--- src/rtl/mm_job_seq_pkg.sv ---
// Shared definitions for the matrix-multiply job sequencer: state encoding and width helpers.
package mm_job_seq_pkg;

  typedef enum logic [2:0] {
    StIdle    = 3'd0,
    StLoadA   = 3'd1,
    StLoadB   = 3'd2,
    StStart   = 3'd3,
    StCompute = 3'd4,
    StDrain   = 3'd5
  } state_e;

  function automatic int unsigned aw_width(input int unsigned dim);
    return (dim > 1) ? $clog2(dim) : 1;
  endfunction

  function automatic int unsigned cw_width(input int unsigned dim, input int unsigned dw);
    return 2 * dw + $clog2(dim);
  endfunction

endpackage

--- src/rtl/mm_skid_buf.sv ---
// Two-entry skid buffer: registered head, simultaneous push/pop keeps occupancy unchanged.
module mm_skid_buf #(
  parameter int unsigned W = 17
) (
  input  logic         clk,
  input  logic         reset,
  input  logic         push,
  input  logic [W-1:0] push_data,
  input  logic         pop,
  output logic [1:0]   count,
  output logic [W-1:0] head
);

  logic [W-1:0] mem0_q, mem1_q;
  logic         pop_ok, push_ok;

  assign pop_ok  = pop && (count != 2'd0);
  assign push_ok = push && ((count != 2'd2) || pop_ok);
  assign head    = mem0_q;

  always_ff @(posedge clk or posedge reset) begin
    if (reset) begin
      mem0_q <= '0;
      mem1_q <= '0;
      count  <= 2'd0;
    end else begin
      case ({push_ok, pop_ok})
        2'b10: begin
          if (count == 2'd0) mem0_q <= push_data;
          else               mem1_q <= push_data;
          count <= count + 2'd1;
        end
        2'b01: begin
          mem0_q <= mem1_q;
          count  <= count - 2'd1;
        end
        2'b11: begin
          if (count == 2'd1) begin
            mem0_q <= push_data;
          end else begin
            mem0_q <= mem1_q;
            mem1_q <= push_data;
          end
        end
        default: ;
      endcase
    end
  end

endmodule

--- src/rtl/mm_job_seq.sv ---
// Job sequencer: loads A and B, starts the engine, waits for done, then drains C as a stream.
module mm_job_seq import mm_job_seq_pkg::*; #(
  parameter int unsigned DIM = 8,
  parameter int unsigned DW  = 8,
  parameter int unsigned AW  = aw_width(DIM),
  parameter int unsigned CW  = cw_width(DIM, DW),
  parameter int unsigned TMO = DIM * DIM * DIM + 16
) (
  input  logic          clk,
  input  logic          reset,
  input  logic          cmd_valid,
  output logic          cmd_ready,
  input  logic          in_valid,
  output logic          in_ready,
  input  logic [DW-1:0] in_data,
  output logic          A_wen,
  output logic          B_wen,
  output logic [AW-1:0] wr_i,
  output logic [AW-1:0] wr_j,
  output logic [DW-1:0] wr_data,
  output logic          load_mem,
  output logic          start,
  input  logic          done,
  output logic          C_ren,
  output logic [AW-1:0] C_ri,
  output logic [AW-1:0] C_rj,
  input  logic [CW-1:0] C_rdata,
  output logic          out_valid,
  input  logic          out_ready,
  output logic [CW-1:0] out_data,
  output logic          busy,
  output logic          err
);

  localparam int unsigned   TW       = (TMO > 1) ? $clog2(TMO) : 1;
  localparam logic [AW-1:0] Last     = AW'(DIM - 1);
  localparam logic [TW-1:0] TmoLast  = TW'(TMO - 1);

  state_e        state;
  logic [AW-1:0] i_q, j_q, i_nxt, j_nxt;
  logic [TW-1:0] tmo_q;
  logic          in_flight_q, all_issued_q, err_q;
  logic [1:0]    occ;
  logic [2:0]    pending;
  logic          beat, pop, issue, ij_last, drain_done;

  assign cmd_ready = (state == StIdle);
  assign in_ready  = (state == StLoadA) || (state == StLoadB);
  assign load_mem  = in_ready;
  assign start     = (state == StStart);
  assign busy      = (state != StIdle);
  assign err       = err_q;
  assign beat      = in_valid && in_ready;
  assign A_wen     = beat && (state == StLoadA);
  assign B_wen     = beat && (state == StLoadB);
  assign wr_i      = i_q;
  assign wr_j      = j_q;
  assign wr_data   = in_data;
  assign C_ri      = i_q;
  assign C_rj      = j_q;
  assign out_valid = (occ != 2'd0);
  assign pop       = out_valid && out_ready;
  assign ij_last   = (i_q == Last) && (j_q == Last);

  // Slot freed by this cycle's pop counts as available, so a full-rate stream never bubbles.
  assign pending    = {1'b0, occ} + {2'b0, in_flight_q} - {2'b0, pop};
  assign issue      = (state == StDrain) && !all_issued_q && (pending < 3'd2);
  assign C_ren      = issue;
  assign drain_done = (state == StDrain) && all_issued_q && !in_flight_q &&
                      ((occ == 2'd0) || ((occ == 2'd1) && pop));

  always_comb begin
    j_nxt = (j_q == Last) ? '0 : j_q + 1'b1;
    i_nxt = i_q;
    if (j_q == Last) i_nxt = (i_q == Last) ? '0 : i_q + 1'b1;
  end

  always_ff @(posedge clk or posedge reset) begin
    if (reset) begin
      state        <= StIdle;
      i_q          <= '0;
      j_q          <= '0;
      tmo_q        <= '0;
      in_flight_q  <= 1'b0;
      all_issued_q <= 1'b0;
      err_q        <= 1'b0;
    end else begin
      in_flight_q <= issue;
      unique case (state)
        StIdle: begin
          if (cmd_valid) begin
            state <= StLoadA;
            err_q <= 1'b0;
            i_q   <= '0;
            j_q   <= '0;
          end
        end
        StLoadA, StLoadB: begin
          if (beat) begin
            i_q <= i_nxt;
            j_q <= j_nxt;
            if (ij_last) state <= (state == StLoadA) ? StLoadB : StStart;
          end
        end
        StStart: begin
          state <= StCompute;
          tmo_q <= '0;
        end
        StCompute: begin
          if (done) begin
            state        <= StDrain;
            i_q          <= '0;
            j_q          <= '0;
            all_issued_q <= 1'b0;
          end else if (tmo_q == TmoLast) begin
            err_q <= 1'b1;
            state <= StIdle;
          end else begin
            tmo_q <= tmo_q + 1'b1;
          end
        end
        StDrain: begin
          if (issue) begin
            i_q <= i_nxt;
            j_q <= j_nxt;
            if (ij_last) all_issued_q <= 1'b1;
          end
          if (drain_done) state <= StIdle;
        end
        default: state <= StIdle;
      endcase
    end
  end

  mm_skid_buf #(
    .W (CW)
  ) u_skid (
    .clk       (clk),
    .reset     (reset),
    .push      (in_flight_q),
    .push_data (C_rdata),
    .pop       (pop),
    .count     (occ),
    .head      (out_data)
  );

endmodule

--- config.mk ---
export PLATFORM = ihp-sg13g2
export DESIGN_NAME = mm_job_seq
export DESIGN_NICKNAME = d
export VERILOG_FILES = /design/src/rtl/mm_job_seq_pkg.sv /design/src/rtl/mm_skid_buf.sv /design/src/rtl/mm_job_seq.sv
export SDC_FILE = /design/constraint.sdc
export NUM_CORES = 1
export LEC_CHECK = 0
export CORE_MARGIN = 20
export CORE_UTILIZATION = 34
export CTS_BUF_LIST = sg13g2_buf_2 sg13g2_buf_4 sg13g2_buf_8
export CTS_CLUSTER_DIAMETER = 30
export DETAILED_ROUTE_END_ITERATION = 7
export DONT_BUFFER_PORTS = 1
export RECOVER_POWER = 50
export SKIP_CTS_REPAIR_TIMING = 1
export SYNTH_ARGS = -nofsm -noshare
export SYNTH_HDL_FRONTEND = slang
export SYNTH_SLANG_ARGS = --single-unit
--- constraint.sdc ---
create_clock -name clk -period 2.3 [get_ports clk]
set_input_delay 0.46 -clock clk [delete_from_list [all_inputs] [get_ports clk]]
set_output_delay 0.46 -clock clk [all_outputs]
set_load 0.005 [all_outputs]
# Word-level counts from Yosys, hierarchy flattened
# Cells that the tools add are included.
# W data, S select, Z words.
[totals]
register_bits = 62
[classes]
addsub = 7
magnitude_cmp = 1
n_eq_ne = 27
n_mux = 37
n_reduce_logical = 37
[op_table]
columns = ["operator", "count"]
rows = [
  ["$mux W19", 4],
  ["$pmux W19 S3", 1],
  ["$mux W3", 15],
  ["$pmux W19 S2", 1],
  ["$ne A2 B2 Y1 const B", 14],
  ["$pmux W3 S4", 2],
  ["$mux W10", 2],
  ["$pmux W10 S2", 1],
  ["$pmux W3 S5", 1],
  ["$logic_and A1 B1 Y1", 13],
  ["$eq A3 B3 Y1 const B", 4],
  ["$reduce_bool A2 Y1", 6],
  ["$add A10 B1 Y10 const B", 1],
  ["$eq A10 B10 Y1 const B", 1],
  ["$reduce_and A5 Y1", 2],
  ["$reduce_and A4 Y1", 2],
  ["$mux W1", 7],
  ["$add A3 B1 Y3 const B", 2],
  ["$eq A3 B2 Y1 const B", 2],
  ["$reduce_and A3 Y1", 2],
  ["$reduce_bool A3 Y1", 2],
  ["$eq A2 B1 Y1 const B", 2],
  ["$eq A2 B2 Y1 const B", 2],
  ["$pmux W1 S2", 2],
  ["15 further kinds", 18],
]

# Longest topological paths before layout
# Gate-level depths: netlist of run 1.
[depth]
ltp_word = 8
ltp_mapped = 8

# Hierarchy
# Synthesis of run 1 repeated with hierarchy kept, for this count alone.
[unflattened]
cells_unflattened = 370
area_unflattened_um2 = 6260.9
[by_module_without_submodules]
columns = ["mod", "instances", "cells_per_inst", "area_each_um2", "seq_area_each_um2"]
rows = [
  ["mm_skid_buf", 1, 189, 3612.1, 1959.6],
  ["mm_job_seq", 1, 181, 2648.9, 1077.8],
]

# Least setup slack after synthesis of run 1
# No wires, ideal clock.
[synth_timing]
path_kind = "input to register"
startpoint = "input out_ready"
endpoint = "register u_skid.mem1_q[0]"
arrival_ns = 1.172
path_slack_ns = 1.006
stages = 5
cell_sequence = "and2_1 > o21ai_1 > buf_2 > buf_1 > mux2_1"
[synth_between]
elab_chain_len = 7
[synth_rtl]
columns = ["element", "line_no", "text"]
rows = [
  ["start, declared", "mm_job_seq.sv:29", "input logic out_ready,"],
  ["$logic_and A1 B1 Y1 (*)", "mm_job_seq.sv:62", "assign pop = out_valid && out_ready;"],
  ["$logic_and A1 B1 Y1 (*)", "mm_skid_buf.sv:17", "assign pop_ok = pop && (count != 2'd0);"],
  ["$logic_or A1 B1 Y1", "mm_skid_buf.sv:18", "assign push_ok = push && ((count != 2'd2) || pop_ok);"],
  ["$logic_and A1 B1 Y1", "mm_skid_buf.sv:18", ""],
  ["$eq A2 B2 Y1", "mm_skid_buf.sv:27", "case ({push_ok, pop_ok})"],
  ["$ne A2 B2 Y1 (no line) or $reduce_bool A2 Y1 (tied branches)", "--", ""],
  ["$reduce_and A3 Y1 (no line)", "--", ""],
  ["end signal, assigned", "mm_skid_buf.sv:30", "else mem1_q <= push_data;"],
  ["end signal, assigned", "mm_skid_buf.sv:42", "mem1_q <= push_data;"],
  ["end, declared", "mm_skid_buf.sv:14", "logic [W-1:0] mem0_q, mem1_q;"],
]
# Every way passes the cells marked *; elsewhere a longest branch is shown, timed or not.
# A chain may end at the register's enable or synchronous reset.

# Worst setup path after layout of run 1
[layout_timing]
startpoint = "register in_flight_q"
endpoint = "output C_ren"
[layout_between]
elab_chain_len = 4
[layout_rtl]
columns = ["element", "line_no", "text"]
rows = [
  ["start, declared", "mm_job_seq.sv:42", "logic in_flight_q, all_issued_q, err_q;"],
  ["start signal, assigned", "mm_job_seq.sv:88", "in_flight_q <= issue;"],
  ["$add A2 B1 Y3", "mm_job_seq.sv:66", "assign pending = {1'b0, occ} + {2'b0, in_flight_q} - {2'b0, pop};"],
  ["$sub A3 B1 Y3", "mm_job_seq.sv:66", ""],
  ["$lt A3 B2 Y1", "mm_job_seq.sv:67", "assign issue = (state == StDrain) && !all_issued_q && (pending < 3'd2);"],
  ["$logic_and A1 B1 Y1", "mm_job_seq.sv:67", ""],
  ["end, declared", "mm_job_seq.sv:24", "output logic C_ren,"],
]
# Every way passes these cells.

==> results of run 1 <==
## worst reg2reg max path, delay by kind of cell (launching register included)
| kind | cells | stage delay, ns |
|---|---|---|
| mux | 2 | 0.34 |
| buf+inv | 2 | 0.40 |
| simple gates | 1 | 0.05 |
| flops | 1 | 0.22 |
| compound gates | 1 | 0.43 |
## cells in the mapped netlist, types with 2 or more instances
library cell,count
a21o_1,6
a21oi_1,16
and2_1,4
and3_1,2
buf_1,17
buf_2,9
buf_4,2
dfrbpq_1,62
inv_1,14
mux2_1,61
nand2_1,20
nand2b_1,3
nand3_1,13
nand4_1,4
nor2_1,17
nor2b_1,3
nor3_1,4
nor4_1,2
o21ai_1,18
or2_1,4
xor2_1,3
## metrics by stage
stage / total power [W] / hold slack [ns] / setup WS (ns)
2_1_floorplan: 0.00267 / 0.269 / 0.545
3_3_place_gp: 0.00279 / 0.298 / 0.781
3_5_place_dp: 0.00282 / 0.305 / 0.758
4_1_cts: 0.00366 / 0.198 / 0.569
5_1_grt: 0.00379 / 0.189 / 0.473
6_report: 0.00363 / 0.206 / 0.615
## path summary, 6_finish.rpt
kind	depth (start not counted)	startpoint	end	slack (ns)
max in group asynchronous	3	reset	tmo_q[5]	1.35
max reg2reg	6	u_skid.count[0]	u_skid.head[1]	0.75
min in group asynchronous	1	reset	u_skid.head[10]	0.40
max	5	in_flight_q	C_ren	0.62
min reg2reg	2	err	err	0.31
min	1	cmd_valid	err	0.21
## power by group
group          switching [W]  total [W]  internal, W
registers           0.000186    0.00218      0.00199
clock network       0.000311   0.000836     0.000525
logic               0.000262   0.000610     0.000348
total               0.000759    0.00363      0.00287
## cell type report
cell class,instances,area [µm²]
flip-flops and latches,62,3040
clock buffers,17,392
fillers,978,10100
clock inverters,2,10.9
multi-input cells,190,2310
inverters,14,76.2
repair buffers,23,169
## metal layers
layer | vias up | wire [µm] | global-route usage (%)
Metal4 | 0 | 109 | 0.0321
Metal2 | 989 | 4490 | 10.6
Metal5 | - | 0 | 0
Metal3 | 23 | 4820 | 8.12
Metal1 | 1082 | - | -
## logic make-up (layout without fill, tap and decap cells)
group | after synthesis | count (layout) | synth area share (%)
buffers and inverters | 43 | 56 | 5.87
AO/OA/AOI/OAI | 42 | 42 | 7.22
multiplexers | 61 | 61 | 19.5
XOR/XNOR | 4 | 4 | 1.02
AND/OR/NAND/NOR | 83 | 83 | 13.0
flip-flops | 62 | 62 | 53.4
## state kept, by name, indices dropped and copies added, names as in the netlist
name,count
all_issued_q,1
C_ri,3
in_flight_q,1
state,3
tmo_q,10
u_skid.mem1_q,19
u_skid.head,19
err,1
u_skid.count,2
C_rj,3
==> reports/qor.csv, run 1 <==
metric,value,unit
slowest_stage,nor2_1,
syn_avg_cell_area,19.3,µm²
grt_first_pass_wirelength,14800,µm
p_leak,668,nW
maxCapViolations,0,
path_cells,buf_1 -> nor2b_1 -> o21ai_1 -> nand3_1 -> nor2_1,
worst-path-buf-inv,1,
slew_violations,0,
yosysSeqAreaShare,53.4,%
cts_sinks,62,
portBuffers,0,
violations,max-fanout violations,
critical_path.startpoint_type,flip-flop,
fmax,594,MHz
grt_pass1_vias,2219,
fin_crit_sh,73.3,%
clk_latency,0.32,ns
crit_required,1.84,ns
dpl.cell_count,289,
core,16100,µm²
ir_worst_vdd,0.00200,V
overflow,0,
post_dp_cell_area,5590,µm²
routabilityCongestion,0.519,
critPathMaxFanout,8,
final_util,37.2,%
final_nets,341,
start_util,35.3,%
yosysTopAreaCell,dfrbpq_1,
tap_cells,0,
crit_path_end_kind,output port,
row_count,33,
firstDrtPassIters,4,
ys_top_cells_by_area,"dfrbpq_1, mux2_1, o21ai_1",
drive_above_1_share,7.47,%
yosys.cell_types.count,32,
cts_tree,built,
grt_use_total,4.63,%
worstSetupPathType,reg2out,
rsz0062_at_grt,no,
fin_skew,0.00302,ns
setup_viol,0,
clkSlewWorstSetupHoldPaths,0.03,ns
syn_inst,295,
cts_buffer_depth,2,
synth-seq-cells,62,
powerDensity,605,nW/µm²
io_pins,82,
hold_viol_final,0,
wl,9420,µm
synth_top_area_share,53.4,%
htreeDepth,4,
design_area,6000,µm²
drtIter0Drc,91,
grt_max_degree,17,
die_area,28700,µm²
dpl.hpwl,7020,µm
synth_fp_nets,328,
numCtsBuffers,17,
tightest_slew,0.547,ns
diodes,0,
wl_per_cell,30.6,µm
crit_family,simple AND/OR/NAND/NOR gates,
syn_area,5680,µm²
period_minus_slack,1.68,ns
hold_path.class,in2reg,
area_growth,5.52,%
relSlewSlack,78.2,%
dr_total_vias,2094,
synthFlopType,dfrbpq_1,
ant_nets,0,
die_h,169,µm
yosys_warnings,1,
fp.dieW,169,µm
mostFrequentLayoutCell,dfrbpq_1,
layout_common_cells,"dfrbpq_1, mux2_1, buf_1, nand2_1, o21ai_1",
avgViaCountPerCell,6.80,
critPathArrivalTime,1.22,ns
status,finished with violations,
stdcell_count,308,
drc,0,
max_stage_delay,0.21,ns
grt_antenna_before_repair,0,
clockRootBuffer,buf_4,
fin_setup_tns,0,ns
fanout_violations,1,
Note: power is estimated with default switching activity, not from simulation.
==> inputs of run 2 (changes only) <==
==> constraint.sdc (replaced) <==
create_clock -name clk -period 1.65 [get_ports clk]
set_input_delay 0.33 -clock clk [delete_from_list [all_inputs] [get_ports clk]]
set_output_delay 0.33 -clock clk [all_outputs]
set_load 0.005 [all_outputs]
==> reports/qor.csv, run 2 (synthesis results as in run 1) <==
metric,value,unit
status,finished with violations,
violations,max-fanout violations,
numCtsBuffers,17,
fin_setup_tns,0,ns
cts_tree,built,
dpl.hpwl,7210,µm
cts_buffer_depth,2,
reg2reg_depth,6,
diodes,0,
multiInputGateArea,2310,µm²
rsz0062_at_grt,no,
holdWs,0.0736,ns
critPathArrivalTime,1.10,ns
start_util,35.3,%
firstDrtPassIters,4,
overflow,0,
io_pins,82,
portBuffers,0,
relSlewSlack,79.9,%
critPathMaxFanout,6,
die_area,28700,µm²
max_stage_delay,0.21,ns
worstSetupPathType,reg2out,
htreeDepth,4,
crit_path_end_kind,output port,
row_count,33,
hold_path_end,err,
cts_sinks,62,
maxCapViolations,0,
hp-start,cmd_valid,
core,16100,µm²
setup_viol,0,
fin_skew,0.00443,ns
hold_path.class,in2reg,
clkSlewWorstSetupHoldPaths,0.03,ns
grt_max_degree,17,
crit_required,1.32,ns
slowest_stage,dfrbpq_1,
mostFrequentLayoutCell,dfrbpq_1,
clk_latency,0.33,ns
drive_above_1_share,8.65,%
die_h,169,µm
rrSetupSlack,0.34,ns
final_nets,345,
fmax,701,MHz
wl,9520,µm
tap_cells,0,
ir_worst_vdd,0.00490,V
layout_common_cells,"dfrbpq_1, mux2_1, buf_1, nand2_1, buf_8",
hold_depth,1,
slew_violations,0,
grt_first_pass_wirelength,15100,µm
dr_total_vias,2097,
post_dp_cell_area,5690,µm²
reg2reg_to,tmo_q[3],
regArea,3040,µm²
drtIter0Drc,174,
design_area,6090,µm²
drc,0,
clockRootBuffer,buf_4,
r2r_start,tmo_q[0],
ant_nets,0,
n_fill_cell,975,
period_minus_slack,1.43,ns
grt_pass1_vias,2273,
area_growth,7.18,%
crit_family,simple AND/OR/NAND/NOR gates,
powerDensity,835,nW/µm²
fp.dieW,169,µm
fin_crit_sh,86.4,%
avgViaCountPerCell,6.72,
hold_viol_final,0,
worst-path-buf-inv,1,
p_leak,665,nW
wl_per_cell,30.5,µm
path_cells,buf_1 -> o21ai_1 -> nand3_1 -> nor2_1,
grt_use_total,4.78,%
grt_antenna_before_repair,0,
tightest_slew,0.504,ns
routabilityCongestion,0.508,
critical_path.startpoint_type,flip-flop,
fanout_violations,1,
[run 2: worst register-to-register path: cells and delay by family (launching register included)]
| family | cells | stage delay (ns) |
|---|---|---|
| and+or+nand+nor | 6 | 0.94 |
| DFF | 1 | 0.24 |
[run 2: per-layer routing]
metal	wire length [µm]	global-route usage, %
Metal2	4590	10.6
Metal3	4860	8.63
Metal4	59	0.0321
Metal5	0	0
[run 2: area by class of cell]
cell class                 instances  area share (%)
clock buffer                      17            6.43
clock inverter                     2           0.179
inverter                          14            1.25
multi-input combinational        190            38.0
sequential                        62            49.9
timing repair buffer              27            4.32
[run 2: how the worst max path moves through the flow]
stage,from,to,cells after the start
after floorplan,reset,C_ri[0],1
after global placement,out_ready,u_skid.mem1_q[9],4
after detailed placement,u_skid.count[0],u_skid.head[5],6
after CTS,u_skid.count[1],C_ren,4
after global routing,u_skid.count[1],C_ren,4
final,u_skid.count[1],C_ren,4
[run 2: through the flow]
step / util [%] / setup WS [ns] / total power [W] / std cells
floorplan: - / 0.0246 / 0.00372 / 295
global placement: 35.3 / 0.354 / 0.00393 / 293
detailed placement: 35.3 / 0.333 / 0.00397 / 293
CTS: 37.8 / 0.173 / 0.00515 / 312
global route: 37.8 / 0.0818 / 0.00533 / 312
finish: 37.8 / 0.224 / 0.00509 / 312
[run 2: power breakdown]
part | total, W | switching, W | internal, W
Clock | 0.00116 | 0.000424 | 0.000732
Combinational | 0.000888 | 0.000375 | 0.000513
Sequential | 0.00304 | 0.000261 | 0.00278
